--- src/rtl/function_generator.sv ---
// Two-channel DDS function generator configured over an SPI-slave register port.
// SPI lines are synchronized into sys_clk and decoded by a small framing FSM.
//
//   state  | meaning
//   S_IDLE | no frame active; SCK ignored, MISO driven low
//   S_CMD  | shifting in byte0 {rw, addr[6:0]}; MISO presents ID_VALUE
//   S_DATA | data bytes; address auto-increments after each byte
module function_generator #(
    parameter int         OUT_W    = 12,
    parameter logic [7:0] ID_VALUE = 8'hA5
) (
    input  logic             sys_clk_i,
    input  logic             sys_rst_i,
    output logic [OUT_W-1:0] dds_ch1_o,
    output logic [OUT_W-1:0] dds_ch2_o,
    input  logic             int_clk_i,
    input  logic             int_mosi_i,
    output logic             int_miso_o,
    input  logic             int_cs_i
);

    typedef enum logic [1:0] {S_IDLE, S_CMD, S_DATA} spi_state_t;

    // Stage [2] of SCK/CS is the previous synchronized value for edge detection.
    logic [2:0]  sck_q, cs_q;
    logic [1:0]  mosi_q;
    logic        sck_rise, sck_fall, cs_fall, cs_rise;

    spi_state_t  state_q;
    logic [2:0]  bit_cnt_q;
    logic [6:0]  rx_sh_q;
    logic        rw_q;
    logic [6:0]  addr_q;
    logic [7:0]  miso_sh_q;
    logic        wr_en_q;
    logic [6:0]  wr_addr_q;
    logic [7:0]  wr_data_q;
    logic [7:0]  rd_data_d;

    logic [1:0]  ctrl_q, wave1_q, wave2_q;
    logic [31:0] ftw1_sh_q, ftw1_q, ftw2_sh_q, ftw2_q;
    logic [31:0] acc1_q, acc2_q, acc1_d, acc2_d;
    logic [OUT_W-1:0] ch1_q, ch2_q;

    always_ff @(posedge sys_clk_i) begin
        if (sys_rst_i) begin
            sck_q  <= '0;
            cs_q   <= '0;
            mosi_q <= '0;
        end else begin
            sck_q  <= {sck_q[1:0], int_clk_i};
            cs_q   <= {cs_q[1:0], int_cs_i};
            mosi_q <= {mosi_q[0], int_mosi_i};
        end
    end

    assign sck_rise = sck_q[1] & ~sck_q[2];
    assign sck_fall = ~sck_q[1] & sck_q[2];
    assign cs_fall  = ~cs_q[1] & cs_q[2];
    assign cs_rise  = cs_q[1] & ~cs_q[2];

    always_ff @(posedge sys_clk_i) begin
        if (sys_rst_i) begin
            state_q   <= S_IDLE;
            bit_cnt_q <= '0;
            rx_sh_q   <= '0;
            rw_q      <= 1'b0;
            addr_q    <= '0;
            miso_sh_q <= '0;
            wr_en_q   <= 1'b0;
            wr_addr_q <= '0;
            wr_data_q <= '0;
        end else begin
            wr_en_q <= 1'b0;
            if (cs_rise) begin
                state_q   <= S_IDLE;
                bit_cnt_q <= '0;
            end else if (cs_fall) begin
                state_q   <= S_CMD;
                bit_cnt_q <= '0;
                miso_sh_q <= ID_VALUE;
            end else if (state_q != S_IDLE) begin
                if (sck_rise) begin
                    rx_sh_q   <= {rx_sh_q[5:0], mosi_q[1]};
                    bit_cnt_q <= bit_cnt_q + 3'd1;
                    if (bit_cnt_q == 3'd7) begin
                        if (state_q == S_CMD) begin
                            rw_q    <= rx_sh_q[6];
                            addr_q  <= {rx_sh_q[5:0], mosi_q[1]};
                            state_q <= S_DATA;
                        end else begin
                            wr_en_q   <= rw_q;
                            wr_addr_q <= addr_q;
                            wr_data_q <= {rx_sh_q, mosi_q[1]};
                            addr_q    <= addr_q + 7'd1;
                        end
                    end
                end else if (sck_fall) begin
                    // The fall after a completed byte loads the next reply byte instead of shifting.
                    if (state_q == S_DATA && bit_cnt_q == 3'd0)
                        miso_sh_q <= rw_q ? 8'h00 : rd_data_d;
                    else
                        miso_sh_q <= {miso_sh_q[6:0], 1'b0};
                end
            end
        end
    end

    assign int_miso_o = (state_q != S_IDLE) & miso_sh_q[7];

    always_comb begin
        rd_data_d = 8'h00;
        case (addr_q)
            7'h00: rd_data_d = ID_VALUE;
            7'h01: rd_data_d = {6'b0, ctrl_q};
            7'h02: rd_data_d = {6'b0, wave1_q};
            7'h03: rd_data_d = ftw1_sh_q[31:24];
            7'h04: rd_data_d = ftw1_sh_q[23:16];
            7'h05: rd_data_d = ftw1_sh_q[15:8];
            7'h06: rd_data_d = ftw1_sh_q[7:0];
            7'h07: rd_data_d = {6'b0, wave2_q};
            7'h08: rd_data_d = ftw2_sh_q[31:24];
            7'h09: rd_data_d = ftw2_sh_q[23:16];
            7'h0A: rd_data_d = ftw2_sh_q[15:8];
            7'h0B: rd_data_d = ftw2_sh_q[7:0];
            default: rd_data_d = 8'h00;
        endcase
    end

    // Writing the FTW LSB byte publishes the whole shadow word at once.
    always_ff @(posedge sys_clk_i) begin
        if (sys_rst_i) begin
            ctrl_q    <= '0;
            wave1_q   <= '0;
            wave2_q   <= '0;
            ftw1_sh_q <= '0;
            ftw1_q    <= '0;
            ftw2_sh_q <= '0;
            ftw2_q    <= '0;
        end else if (wr_en_q) begin
            case (wr_addr_q)
                7'h01: ctrl_q  <= wr_data_q[1:0];
                7'h02: wave1_q <= wr_data_q[1:0];
                7'h03: ftw1_sh_q[31:24] <= wr_data_q;
                7'h04: ftw1_sh_q[23:16] <= wr_data_q;
                7'h05: ftw1_sh_q[15:8]  <= wr_data_q;
                7'h06: begin
                    ftw1_sh_q[7:0] <= wr_data_q;
                    ftw1_q         <= {ftw1_sh_q[31:8], wr_data_q};
                end
                7'h07: wave2_q <= wr_data_q[1:0];
                7'h08: ftw2_sh_q[31:24] <= wr_data_q;
                7'h09: ftw2_sh_q[23:16] <= wr_data_q;
                7'h0A: ftw2_sh_q[15:8]  <= wr_data_q;
                7'h0B: begin
                    ftw2_sh_q[7:0] <= wr_data_q;
                    ftw2_q         <= {ftw2_sh_q[31:8], wr_data_q};
                end
                default: ;
            endcase
        end
    end

    function automatic logic [OUT_W-1:0] shape(input logic [OUT_W-1:0] p, input logic [1:0] wave);
        logic [OUT_W-1:0] r;
        case (wave)
            2'd0:    r = p;
            2'd1:    r = p[OUT_W-1] ? ~{p[OUT_W-2:0], 1'b0} : {p[OUT_W-2:0], 1'b0};
            2'd2:    r = {OUT_W{p[OUT_W-1]}};
            default: r = {1'b1, {(OUT_W-1){1'b0}}};
        endcase
        return r;
    endfunction

    assign acc1_d = acc1_q + ftw1_q;
    assign acc2_d = acc2_q + ftw2_q;

    always_ff @(posedge sys_clk_i) begin
        if (sys_rst_i) begin
            acc1_q <= '0;
            acc2_q <= '0;
            ch1_q  <= '0;
            ch2_q  <= '0;
        end else begin
            acc1_q <= ctrl_q[0] ? acc1_d : 32'd0;
            acc2_q <= ctrl_q[1] ? acc2_d : 32'd0;
            ch1_q  <= ctrl_q[0] ? shape(acc1_q[31 -: OUT_W], wave1_q) : '0;
            ch2_q  <= ctrl_q[1] ? shape(acc2_q[31 -: OUT_W], wave2_q) : '0;
        end
    end

    assign dds_ch1_o = ch1_q;
    assign dds_ch2_o = ch2_q;

endmodule

--- config.mk ---
export PLATFORM = ihp-sg13g2
export DESIGN_NAME = function_generator
export DESIGN_NICKNAME = d
export VERILOG_FILES = /design/src/rtl/function_generator.sv
export SDC_FILE = /design/constraint.sdc
export NUM_CORES = 1
export LEC_CHECK = 0
export BUFFER_PORTS_ARGS = -buffer_cell sg13g2_buf_2
export CORE_ASPECT_RATIO = 1.2
export CORE_UTILIZATION = 39
export CTS_CLUSTER_SIZE = 4
export DETAILED_ROUTE_END_ITERATION = 7
export PLACE_DENSITY = 0.61
export SETUP_SLACK_MARGIN = 0.02
export SLEW_MARGIN = 5
export SYNTH_ARGS = -nofsm -noshare
export SYNTH_HDL_FRONTEND = slang
export SYNTH_SLANG_ARGS = --single-unit
--- constraint.sdc ---
create_clock -name sys_clk_i -period 2.9 [get_ports sys_clk_i]
set_clock_uncertainty 0.05 [all_clocks]
set_input_delay 0.58 -clock sys_clk_i [delete_from_list [all_inputs] [get_ports sys_clk_i]]
set_output_delay 0.58 -clock sys_clk_i [all_outputs]
set_load 0.05 [all_outputs]
* After elaboration in Yosys (flattened, before gate mapping)
Index checks and enable logic that the tools add are counted.
Storage, ports and cells: register bits after elaboration 274
Operators by class: add/subtract/negate cells 4, reductions and logical operators 35, equality and inequality tests 30, bitwise logic cells 19, muxes and demuxes 17
Operator list (count):
- case mux 8 bit (12 select lines) | 1
- case mux 12 bit (3 select lines) | 2
- adder 32 bit | 2
- equality test 7 x 3 -> 1 bit, second input constant | 8
- equality test 7 x 4 -> 1 bit, second input constant | 8
- 2-to-1 mux 8 bit | 6
- equality test 7 x 2 -> 1 bit, second input constant | 4
- 2-to-1 mux 12 bit | 2
- NOT 12 bit | 2
- AND reduction 2 bit | 12
- AND reduction 4 bit | 4
- equality test 7 x 1 -> 1 bit, second input constant | 2
- NOT 1 bit | 12
- AND reduction 6 bit | 2
- nonzero test 2 bit | 6
- adder 7 x 1 -> 7 bit, second input constant | 1
- zero test 7 bit | 1
- 2-to-1 mux 7 bit | 1
- OR reduction 7 bit | 1
- equality test 2 x 1 -> 1 bit, second input constant | 3
- equality test 2 bit, second input constant | 3
- OR reduction 2 bit | 3
- bitwise AND 1 bit | 5
- 2-to-1 mux 1 bit | 5
- 8 further kinds | 9

* Longest topological paths before layout
Gate-level depths: netlist of the first run.
depth after elaboration 8, depth in mapped cells 14, gate-level depth less buffers 12

* Worst setup path before layout of the first run
OpenSTA, ideal clock, no wires.
path type register to register, start reg ftw1_sh_q[1] (netlist name), end reg acc1_q[31], required time 2728 ps, path buffers 1, arrival time 1829 ps, slack 899 ps, stages on the path, launching flop included 14, setup time 122 ps, period minus slack after synthesis 2001 ps, cell sequence dfrbpq_1 a22oi_1 nor3_2 o21ai_1 a21o_2 a221oi_1 o21ai_1 a21o_1 buf_8 a22oi_1 nor4_1 o21ai_1 a221oi_1 mux2_1
RTL lines:
- end signal: assignment | line 185 | acc1_q <= ctrl_q[0] ? acc1_d : 32'd0;
- end: declaration | line 42 | logic [31:0] acc1_q, acc2_q, acc1_d, acc2_d;

==> results of run 1 <==
==> layout make-up <==
type                    count  share of cell area (%)
clock buffers              97                    13.5
clock inverters             1                  0.0222
inverters                  40                   0.667
multi-input cells        1271                    38.2
flip-flops and latches    258                    38.7
tie cells                 258                    5.73
repair buffers            137                    3.22
==> per-layer routing <==
layer	GRT usage, %	part of all wire (%)
Metal5	0	0.025
Metal4	0	2.3
Metal3	10.3	39
Metal2	19.8	59
==> cells in the final DEF, fill, tap and decap left out, types with 34 or more instances in the layout <==
cell,Yosys,final
tiehi,1,258
a22oi_1,43,43
inv_1,40,40
nand3_1,41,41
a21oi_1,189,189
nor2_1,168,168
mux2_1,58,58
xnor2_1,98,98
dfrbpq_1,258,258
nor3_1,39,39
buf_1,146,105
o21ai_1,73,73
buf_16,0,97
xor2_1,34,34
nor2b_1,76,76
nand2_1,284,284
==> synth_stat cells, types with 27 or more instances <==
master,n,share of area (%)
a21oi_1,189,6.5
a22oi_1,43,1.8
and2_1,32,1.1
buf_1,146,4.0
dfrbpq_1,258,48
inv_1,40,0.82
mux2_1,58,4.0
nand2_1,284,7.8
nand2b_1,27,0.93
nand3_1,41,1.4
nor2_1,168,4.6
nor2b_1,76,2.6
nor3_1,39,1.3
o21ai_1,73,2.5
xnor2_1,98,5.4
xor2_1,34,1.9
==> flip-flops by register name, indices dropped and copies added (netlist names) <==
name	cells
acc1_q	32
acc2_q	32
addr_q	7
bit_cnt_q	3
cs_q	3
ctrl_q	2
dds_ch1_o	12
dds_ch2_o	12
ftw1_q	25
ftw1_sh_q	31
ftw2_q	25
ftw2_sh_q	31
miso_sh_q	8
mosi_q	2
rw_q	1
rx_sh_q	7
sck_q	3
state_q	2
wave1_q	2
wave2_q	2
wr_addr_q	7
wr_data_q	8
wr_en_q	1
==> power by group <==
group          switching, mW  internal (mW)  total [mW]
registers            0.00205           4.84        4.84
clock network           1.61           4.83        6.44
logic                 0.0663         0.0126      0.0792
==> worst max-delay path, stage by stage (launching register included) <==
cell and delay (ns):
dfrbpq_1 0.21, and2_1 0.14, a221oi_1 0.12, o21ai_1 0.21, a21o_1 0.21, nand4_1 0.28, a22oi_1 0.25, nand3b_1 0.13
nand3_1 0.18, nor4_1 0.19, nor3_1 0.13, xnor2_1 0.12, nor2_1 0.06
==> cells by family (layout without fill, tap and decap cells) <==
logic type	Yosys count	count (layout)	synth area share (%)
and+or+nand+nor	729	729	22.5
AOI/OAI and AO/OA	349	349	13.0
DFF	258	258	47.8
buffers and inverters	191	275	5.06
xor gates and xnor gates	132	132	7.24
muxes	61	61	4.41
other	1	258	0.0274
==> path summary, 6_finish.rpt <==
kind                                                start                    end  slack [ns]
worst max register to register  ftw2_sh_q[0]$_SDFFE_PP0P_  acc2_q[30]$_SDFF_PP0_        0.48
worst min-delay path                  sck_q[0]$_SDFF_PP0_    sck_q[1]$_SDFF_PP0_        0.20
worst min register to register        sck_q[0]$_SDFF_PP0_    sck_q[1]$_SDFF_PP0_        0.20
worst max-delay path            ftw2_sh_q[0]$_SDFFE_PP0P_  acc2_q[30]$_SDFF_PP0_        0.48
==> out/qor.txt, run 1 <==
Fin crit share = 83.3%
Seq/Total Area, Yosys = 47.8%
Maxcap violations = 0
1st-iter DRT viols = 666
Resized cells post-CTS = 0
Fin cells = 2,062
Hold Crit Class = flip-flop to flip-flop
Routed wl Metal3 = 18,500 um
Post-Syn Instances = 1,721
CTS Buf Count = 82
Die height = 320 um
Slew headroom = 70.4%
P per Cell Area = 348 nW/um^2
First-pass GRT wire length = 77,500 um
Worst-Margin Slew = 0.742 ns
Final worst slack = 0.485 ns
Placed instance count = 1,964
Critical path capture point type = flip-flop
Routability Congestion = 0.449
Gr ovfl total = 0
Routed Antenna Nets = 0
Power, Total = 11.4 mW
Layout Utilization = 48.6%
Flip-flop and latch area = 12,600 um^2
Worst Path Required = 3.03 ns
FF+latch count, synth = 258
Num rows = 75
Drt first pass iters = 5
Peak VDD IR = 0.00895 V
# H-tree levels = 4
Critical path startpoint category = flip-flop
Hold Fails Final Rpt = 0
Max-fanout violation count = 1
Total number of vias = 11.8k
Syn_area_per_cell = 15.4 um^2
Hold buffers post-CTS = 0
Fin Hold WS = 0.205 ns
Final instance area = 32,700 um^2
Top_reg_cell synth = dfrbpq_1
Clock latency on the worst-skew pair = 0.31 ns
Failing checks = max-fanout violations
RSZ-0062 raised after global routing = no
Ys Warns = 1
Initial Util = 39.3%
Fmax = 414 MHz
DP Wirelength = 36,100 um
Area grow syn2layout = 23.5%
Metal4 wire length = 1130 um
Endpoints failing setup = 0
WL final = 48,100 um
Fin Setup TNS = 0 ns
Die X = 273 um
Pre-CTS setup slack = 0.530 ns
Max Slew Vio Count = 0
DIE AREA = 87,400 um^2
Unique masters post-synth = 32
CTS tree = done
Arr. time, crit path = 2.55 ns
# clock sinks = 258
Metal2 WL = 28,400 um
Critical path fanouts, max = 5
Total track usage = 7.32%
Critical path type = flip-flop to flip-flop
# fillers = 3,929
N_diodes = 0
P_leak = 2350 nW
Status = finished, violations left
Via density = 5.74
Initial antenna violation count = 0
Post-Syn Area = 26,500 um^2
Post-CTS setup buffer count = 0
Core region area = 67,200 um^2
Wirelength per Cell = 23.3 um
Largest net degree at the start of global routing = 17
Clk pin slew, worst setup/hold paths = 0.02 ns
Port bufs = 29
Area occupied by multi-input gates = 12,500 um^2
Hold depth = 1
Post-Place Cell Area = 28,300 um^2
Share of layout cells above drive strength 1 = 6.40%
Clock Path Buffers = 3
Vias in the first global route = 11.8k
NumNets Final = 2,053
R2r worst-path depth = 12
Top Ports = 30
CTS root buf = buf_16
Drc violations = 0
Final Critical Period = 2.42 ns
Tap cells = 0
(Power assumes the default switching activity.)
==> run 2: changes to the inputs <==
--- a/config.mk
+++ b/config.mk
@@ -10,7 +10,7 @@
 export CORE_UTILIZATION = 39
 export CTS_CLUSTER_SIZE = 4
 export DETAILED_ROUTE_END_ITERATION = 7
-export PLACE_DENSITY = 0.61
+export PLACE_DENSITY = 0.63
 export SETUP_SLACK_MARGIN = 0.02
 export SLEW_MARGIN = 5
 export SYNTH_ARGS = -nofsm -noshare
==> constraint.sdc (replaced) <==
create_clock -name sys_clk_i -period 2 [get_ports sys_clk_i]
set_clock_uncertainty 0.05 [all_clocks]
set_input_delay 0.4 -clock sys_clk_i [delete_from_list [all_inputs] [get_ports sys_clk_i]]
set_output_delay 0.4 -clock sys_clk_i [all_outputs]
set_load 0.05 [all_outputs]
==> out/qor.txt, run 2 (synthesized netlist as in run 1, its figures left out) <==
Total track usage = 7.49% (+0.17 points)
Clock Path Buffers = 3 (unchanged)
Regs by FF count = acc1_q: 32 flops, acc2_q: 32 flops
Internal power = 14.0 mW (+45%)
Status = finished, violations left
Clock group share of total power = 56.7% (about the same)
N_diodes = 0 (unchanged)
Final Critical Period = 2.15 ns (-0.269 ns)
CTS Buf Count = 82 (unchanged)
Most common cell after layout, fill and taps aside = nand2_1
Initial Util = 39.3% (unchanged)
Gr ovfl total = 0 (unchanged)
# clock sinks = 258 (unchanged)
Fin cells = 2,215 (+7.4%)
WL final = 49,900 um (+3.7%)
Pre-CTS setup slack = -0.136 ns (-0.666 ns)
Placed instance count = 2,044 (+4.1%)
Die height = 320 um (unchanged)
Port bufs = 29 (unchanged)
Largest net degree at the start of global routing = 17 (unchanged)
Num rows = 75 (unchanged)
DP Wirelength = 36,400 um (+0.77%)
Fin Hold WS = 0.188 ns (-0.0168 ns)
First-pass GRT wire length = 78,900 um (+1.9%)
CTS tree = done
Tap cells = 0 (unchanged)
P per Cell Area = 484 nW/um^2 (+39%)
Top Ports = 30 (unchanged)
Metal4 wire length = 1940 um (+72%)
Routability Congestion = 0.447 (-0.45%)
Failing checks = max-fanout violations, negative setup slack
Most frequent cells in the layout = nand2_1, tiehi, dfrbpq_1
NumNets Final = 2,206 (+7.5%)
DIE AREA = 87,400 um^2 (unchanged)
Max Slew Vio Count = 0 (unchanged)
Arr. time, crit path = 2.29 ns (-0.26 ns)
# H-tree levels = 4 (unchanged)
1st-iter DRT viols = 641 (-3.8%)
Drt first pass iters = 5 (unchanged)
Via density = 5.72 (-0.30%)
Comb pwr share = 0.7% (about the same)
Die X = 273 um (unchanged)
Maxcap violations = 0 (unchanged)
Fmax = 466 MHz (+13%)
Initial antenna violation count = 0 (unchanged)
CTS root buf = buf_16
Peak VDD IR = 0.0146 V (+63%)
Critical path fanouts, max = 2 (-3)
P_leak = 2280 nW (-2.7%)
Core region area = 67,200 um^2 (unchanged)
Fin crit share = 107% (+24 points)
Clk pin slew, worst setup/hold paths = 0.02 ns (about the same)
Endpoints failing setup = 15 (+15)
Critical path capture point type = flip-flop
Worst-Margin Slew = 0.370 ns (-0.372 ns)
Worst Path Required = 2.15 ns (-0.88 ns)
Max-fanout violation count = 1 (unchanged)
Area grow syn2layout = 28.7%
Vias in the first global route = 12.3k (+4.1%)
Clock latency on the worst-skew pair = 0.32 ns (about the same)
Final worst slack = -0.147 ns (-0.631 ns)
Critical path startpoint category = flip-flop
Total number of vias = 12.7k (+7.1%)
Wirelength per Cell = 22.5 um (-3.5%)
Net Sw Power = 2.43 mW (+45%)
Routed wl Metal3 = 19,300 um (+4.1%)
Hold Fails Final Rpt = 0 (unchanged)
Sequential power share = 42.6% (about the same)
Sw Ratio = 14.7% (about the same)
Routed Antenna Nets = 0 (unchanged)
Share of layout cells above drive strength 1 = 8.49% (+2.1 points)
Slew headroom = 85.3% (+15 points)
Hold Crit Class = input port to flip-flop
RSZ-0062 raised after global routing = yes
R2R Setup Slk = -0.15 ns (-0.63 ns)
Metal2 WL = 28,600 um (+0.75%)
Drc violations = 0 (unchanged)
Critical path type = flip-flop to flip-flop
-- run 2: cell count changes in the layout (fill, tap and decap cells not counted), sizes merged --
cell,previous run,this run
buf,234,387
-- run 2: metrics by stage --
step | cell area, um^2 | util [%] | power, mW | TNS, ns
2_1_floorplan | 28300 | - | 7.15 | -0.000925
3_3_place_gp | 28900 | 42.9 | 7.17 | -0.204
3_5_place_dp | 28900 | 42.9 | 7.17 | -0.608
4_1_cts | 33600 | 50.0 | 16.5 | -0.0169
5_1_grt | 34000 | 50.7 | 16.8 | -3.91
6_report | 34000 | 50.7 | 16.5 | -0.803
-- run 2: final timing paths --
| kind | to | start | cells past startpoint |
|---|---|---|---|
| hold reg to reg | sck_q[1]$_SDFF_PP0_ | sck_q[0]$_SDFF_PP0_ | 1 |
| hold / removal | mosi_q[0]$_SDFF_PP0_ | int_mosi_i | 2 |
| setup / recovery | acc2_q[12]$_SDFF_PP0_ | acc2_q[12]$_SDFF_PP0_ | 23 |
| setup reg to reg | acc2_q[12]$_SDFF_PP0_ | acc2_q[12]$_SDFF_PP0_ | 23 |
-- run 2: layout make-up --
type / instances / area (um^2)
repair buffers: 290 / 2260
flip-flops and latches: 258 / 12600
tie cells: 258 / 1870
inverters: 40 / 218
multi-input cells: 1271 / 12600
clock inverters: 1 / 7.26
fillers: 3815 / 33200
clock buffers: 97 / 4400
-- run 2: power groups by stage --
stage / sequential (mW) / combinational, mW / clock (mW)
floorplan: 7.06 / 0.0860 / 0
global placement: 7.06 / 0.106 / 0
detailed placement: 7.06 / 0.106 / 0
CTS: 7.01 / 0.106 / 9.41
global route: 7.01 / 0.134 / 9.67
finish: 7.02 / 0.114 / 9.34
-- run 2: metal layers --
layer | track usage (%) | up-vias | share of wire [%]
Metal5 | 0 | - | 0
Metal4 | 0.169 | 0 | 3.9
Metal3 | 10.5 | 315 | 39
Metal2 | 20.1 | 5658 | 57
Metal1 | - | 6702 | -
-- run 2: repair_timing --
| item | CTS | global route |
|---|---|---|
| setup buffers | 36 | 46 |
| pin swaps | 20 | 45 |
| gates resized for setup | 12 | 35 |
| setup endpoints to repair | 11 | 36 |
| hold buffers | 0 | 0 |
-- run 2: worst max-delay path: stages (launching register included) --
cell      delay, ns
dfrbpq_2       0.18
xnor2_1        0.13
buf_1          0.10
buf_1          0.07
buf_1          0.06
buf_1          0.06
buf_1          0.08
buf_1          0.10
buf_1          0.08
buf_1          0.07
buf_1          0.07
buf_1          0.07
buf_1          0.07
buf_1          0.08
buf_1          0.08
buf_1          0.07
buf_1          0.06
buf_1          0.07
buf_1          0.07
buf_1          0.07
buf_1          0.07
buf_2          0.07
xnor2_1        0.08
and2_1         0.10
==> run 3: changes to the inputs <==
--- a/config.mk
+++ b/config.mk
@@ -7,10 +7,10 @@
 export LEC_CHECK = 0
 export BUFFER_PORTS_ARGS = -buffer_cell sg13g2_buf_2
 export CORE_ASPECT_RATIO = 1.2
-export CORE_UTILIZATION = 39
+export CORE_UTILIZATION = 30
 export CTS_CLUSTER_SIZE = 4
 export DETAILED_ROUTE_END_ITERATION = 7
-export PLACE_DENSITY = 0.63
+export PLACE_DENSITY = 0.52
 export SETUP_SLACK_MARGIN = 0.02
 export SLEW_MARGIN = 5
 export SYNTH_ARGS = -nofsm -noshare
==> out/qor.txt, run 3 (synthesized netlist as in run 1, its figures left out) <==
Critical path startpoint category = flip-flop
First-pass GRT wire length = 79,900 um (+1.2%)
Worst R2R Start = ftw2_q[12]$_SDFFE_PP0P_
Fmax = 488 MHz (+4.8%)
Drt first pass iters = 5 (unchanged)
Failing checks = max-fanout violations, negative setup slack
Vias in the first global route = 12.3k (+0.31%)
Clock Path Buffers = 3 (unchanged)
Hold buffers post-CTS = 0 (unchanged)
Regs by FF count = acc1_q: 32 flops, acc2_q: 32 flops
Clock group share of total power = 56.7% (about the same)
CTS root buf = buf_16
Max-fanout violation count = 1 (unchanged)
N_diodes = 0 (unchanged)
Hold Fails Final Rpt = 0 (unchanged)
Clock latency on the worst-skew pair = 0.32 ns (about the same)
Total track usage = 6.01% (-1.5 points)
Core region area = 87,000 um^2 (+29%)
Sequential power share = 42.6% (about the same)
Largest net degree at the start of global routing = 17 (unchanged)
Final worst slack = -0.0479 ns (+0.0986 ns)
CTS Buf Count = 82 (unchanged)
Fin crit share = 102% (-4.9 points)
DR top layer = Metal4
Clk pin slew, worst setup/hold paths = 0.02 ns (about the same)
P per Cell Area = 487 nW/um^2 (+0.74%)
Share of layout cells above drive strength 1 = 7.85% (-0.63 points)
Top Ports = 30 (unchanged)
Total number of vias = 12.3k (-2.9%)
Peak VDD IR = 0.0122 V (-16%)
WL final = 50,600 um (+1.6%)
Via density = 5.62 (-1.8%)
Hold Crit Class = input port to flip-flop
Internal power = 14.0 mW (about the same)
Hold Path End = sck_q[0]$_SDFF_PP0_
Final Critical Period = 2.05 ns (-0.0986 ns)
CTS tree = done
Die X = 306 um (+12%)
Initial Util = 30.4% (-8.9 points)
Tap cells = 0 (unchanged)
Sw Ratio = 14.7% (about the same)
Wirelength per Cell = 23.1 um (+2.7%)
1st-iter DRT viols = 700 (+9.2%)
Drc violations = 0 (unchanged)
Reg-to-Reg End = acc2_q[31]$_SDFF_PP0_
Critical path fanouts, max = 5 (+3)
Port bufs = 29 (unchanged)
Post-Place Cell Area = 29,000 um^2 (+0.50%)
Routed Antenna Nets = 0 (unchanged)
Maxcap violations = 0 (unchanged)
Comb pwr share = 0.7% (about the same)
DIE AREA = 110,000 um^2 (+26%)
R2R Setup Slk = -0.05 ns (+0.10 ns)
Worst Path Required = 2.13 ns (-0.02 ns)
RSZ-0062 raised after global routing = yes
Status = finished, violations left
Endpoints failing setup = 4 (-11)
Worst-Margin Slew = 0.419 ns (+0.0497 ns)
Initial antenna violation count = 0 (unchanged)
Critical path type = flip-flop to flip-flop
# clock sinks = 258 (unchanged)
Most common cell after layout, fill and taps aside = nand2_1
NumNets Final = 2,181 (-1.1%)
# H-tree levels = 4 (unchanged)
Arr. time, crit path = 2.18 ns (-0.11 ns)
Slew headroom = 83.3% (-2.0 points)
Gr ovfl total = 0 (unchanged)
Fin Hold WS = 0.187 ns (-0.000527 ns)
DP Wirelength = 38,300 um (+5.5%)
Hold depth = 2 (unchanged)
Area grow syn2layout = 27.8%
Metal4 wire length = 1290 um (-34%)
Routed wl Metal3 = 20,500 um (+6.0%)
# fillers = 5,460 (+43%)
Metal2 WL = 28,900 um (+0.98%)
Die height = 360 um (+12%)
Hold_sp = int_clk_i
Critical path capture point type = flip-flop
Max Slew Vio Count = 0 (unchanged)
Most frequent cells in the layout = nand2_1, tiehi, dfrbpq_1
Num rows = 85 (+13%)
Net Sw Power = 2.43 mW (about the same)
Final instance area = 33,800 um^2 (-0.72%)
P_leak = 3510 nW (+54%)
Routability Congestion = 0.461 (+3.1%)
Fin Setup TNS = -0.0918 ns (+0.712 ns)
R2r worst-path depth = 15 (-35%)
-- run 3: cell type report --
type	instances	area [um^2]	area share [%]
multi-input cells	1271	12600	37.3
clock inverters	1	7.26	0.0215
flip-flops and latches	258	12600	37.4
repair buffers	265	2040	6.04
tie cells	258	1870	5.54
clock buffers	97	4400	13.0
inverters	40	218	0.644
-- run 3: how the worst max path moves through the flow --
stage | start | endpoint | slack (ns)
final | ftw2_q[12]$_SDFFE_PP0P_ | acc2_q[31]$_SDFF_PP0_ | -0.05
after global placement | ftw2_sh_q[1]$_SDFFE_PP0P_ | acc2_q[31]$_SDFF_PP0_ | -0.07
after global routing | ftw2_sh_q[0]$_SDFFE_PP0P_ | acc2_q[29]$_SDFF_PP0_ | -0.18
after CTS | ftw2_q[17]$_SDFFE_PP0P_ | acc2_q[31]$_SDFF_PP0_ | -0.06
after detailed placement | ftw2_sh_q[1]$_SDFFE_PP0P_ | acc2_q[31]$_SDFF_PP0_ | -0.13
after floorplan | ftw1_sh_q[1]$_SDFFE_PP0P_ | acc1_q[31]$_SDFF_PP0_ | -0.0009
-- run 3: timing repair --
item	CTS	global route
gates resized for setup	13	21
setup buffers	5	22
pin swaps	15	46
setup endpoints to repair	8	25
-- run 3: through the flow --
step                      std cells  total power, mW  util, %  setup slack, ns
final                          2190             16.5     38.9          -0.0479
after global routing           2190             16.9     38.9           -0.182
after CTS                      2168             16.6     38.6          -0.0579
after detailed placement       2065             7.17     33.4           -0.128
after global placement         2065             7.17     33.4          -0.0668
after floorplan                1978             7.15        -        -0.000925
-- run 3: critical path, stage by stage (launching register included) --
cell,delay (ns)
dfrbpq_1,0.18
xnor2_1,0.11
nor4_1,0.16
nand4_1,0.14
a21oi_2,0.10
buf_1,0.08
buf_1,0.06
a21oi_1,0.10
a22oi_1,0.22
buf_1,0.12
o21ai_1,0.06
and2_2,0.12
nor4_2,0.15
nor3_2,0.09
o21ai_1,0.05
nand4_1,0.10
-- run 3: power groups by stage --
stage / registers (mW) / logic (mW) / clock network (mW)
floorplan: 7.06 / 0.0860 / 0
global placement: 7.06 / 0.109 / 0
detailed placement: 7.06 / 0.109 / 0
CTS: 7.01 / 0.109 / 9.44
global route: 7.01 / 0.136 / 9.70
finish: 7.02 / 0.114 / 9.34
-- run 3: layer usage --
layer	vias to the layer above	GRT usage [%]
Metal5	-	0
Metal4	0	0.175
Metal3	191	8.97
Metal2	5446	15.5
Metal1	6667	-
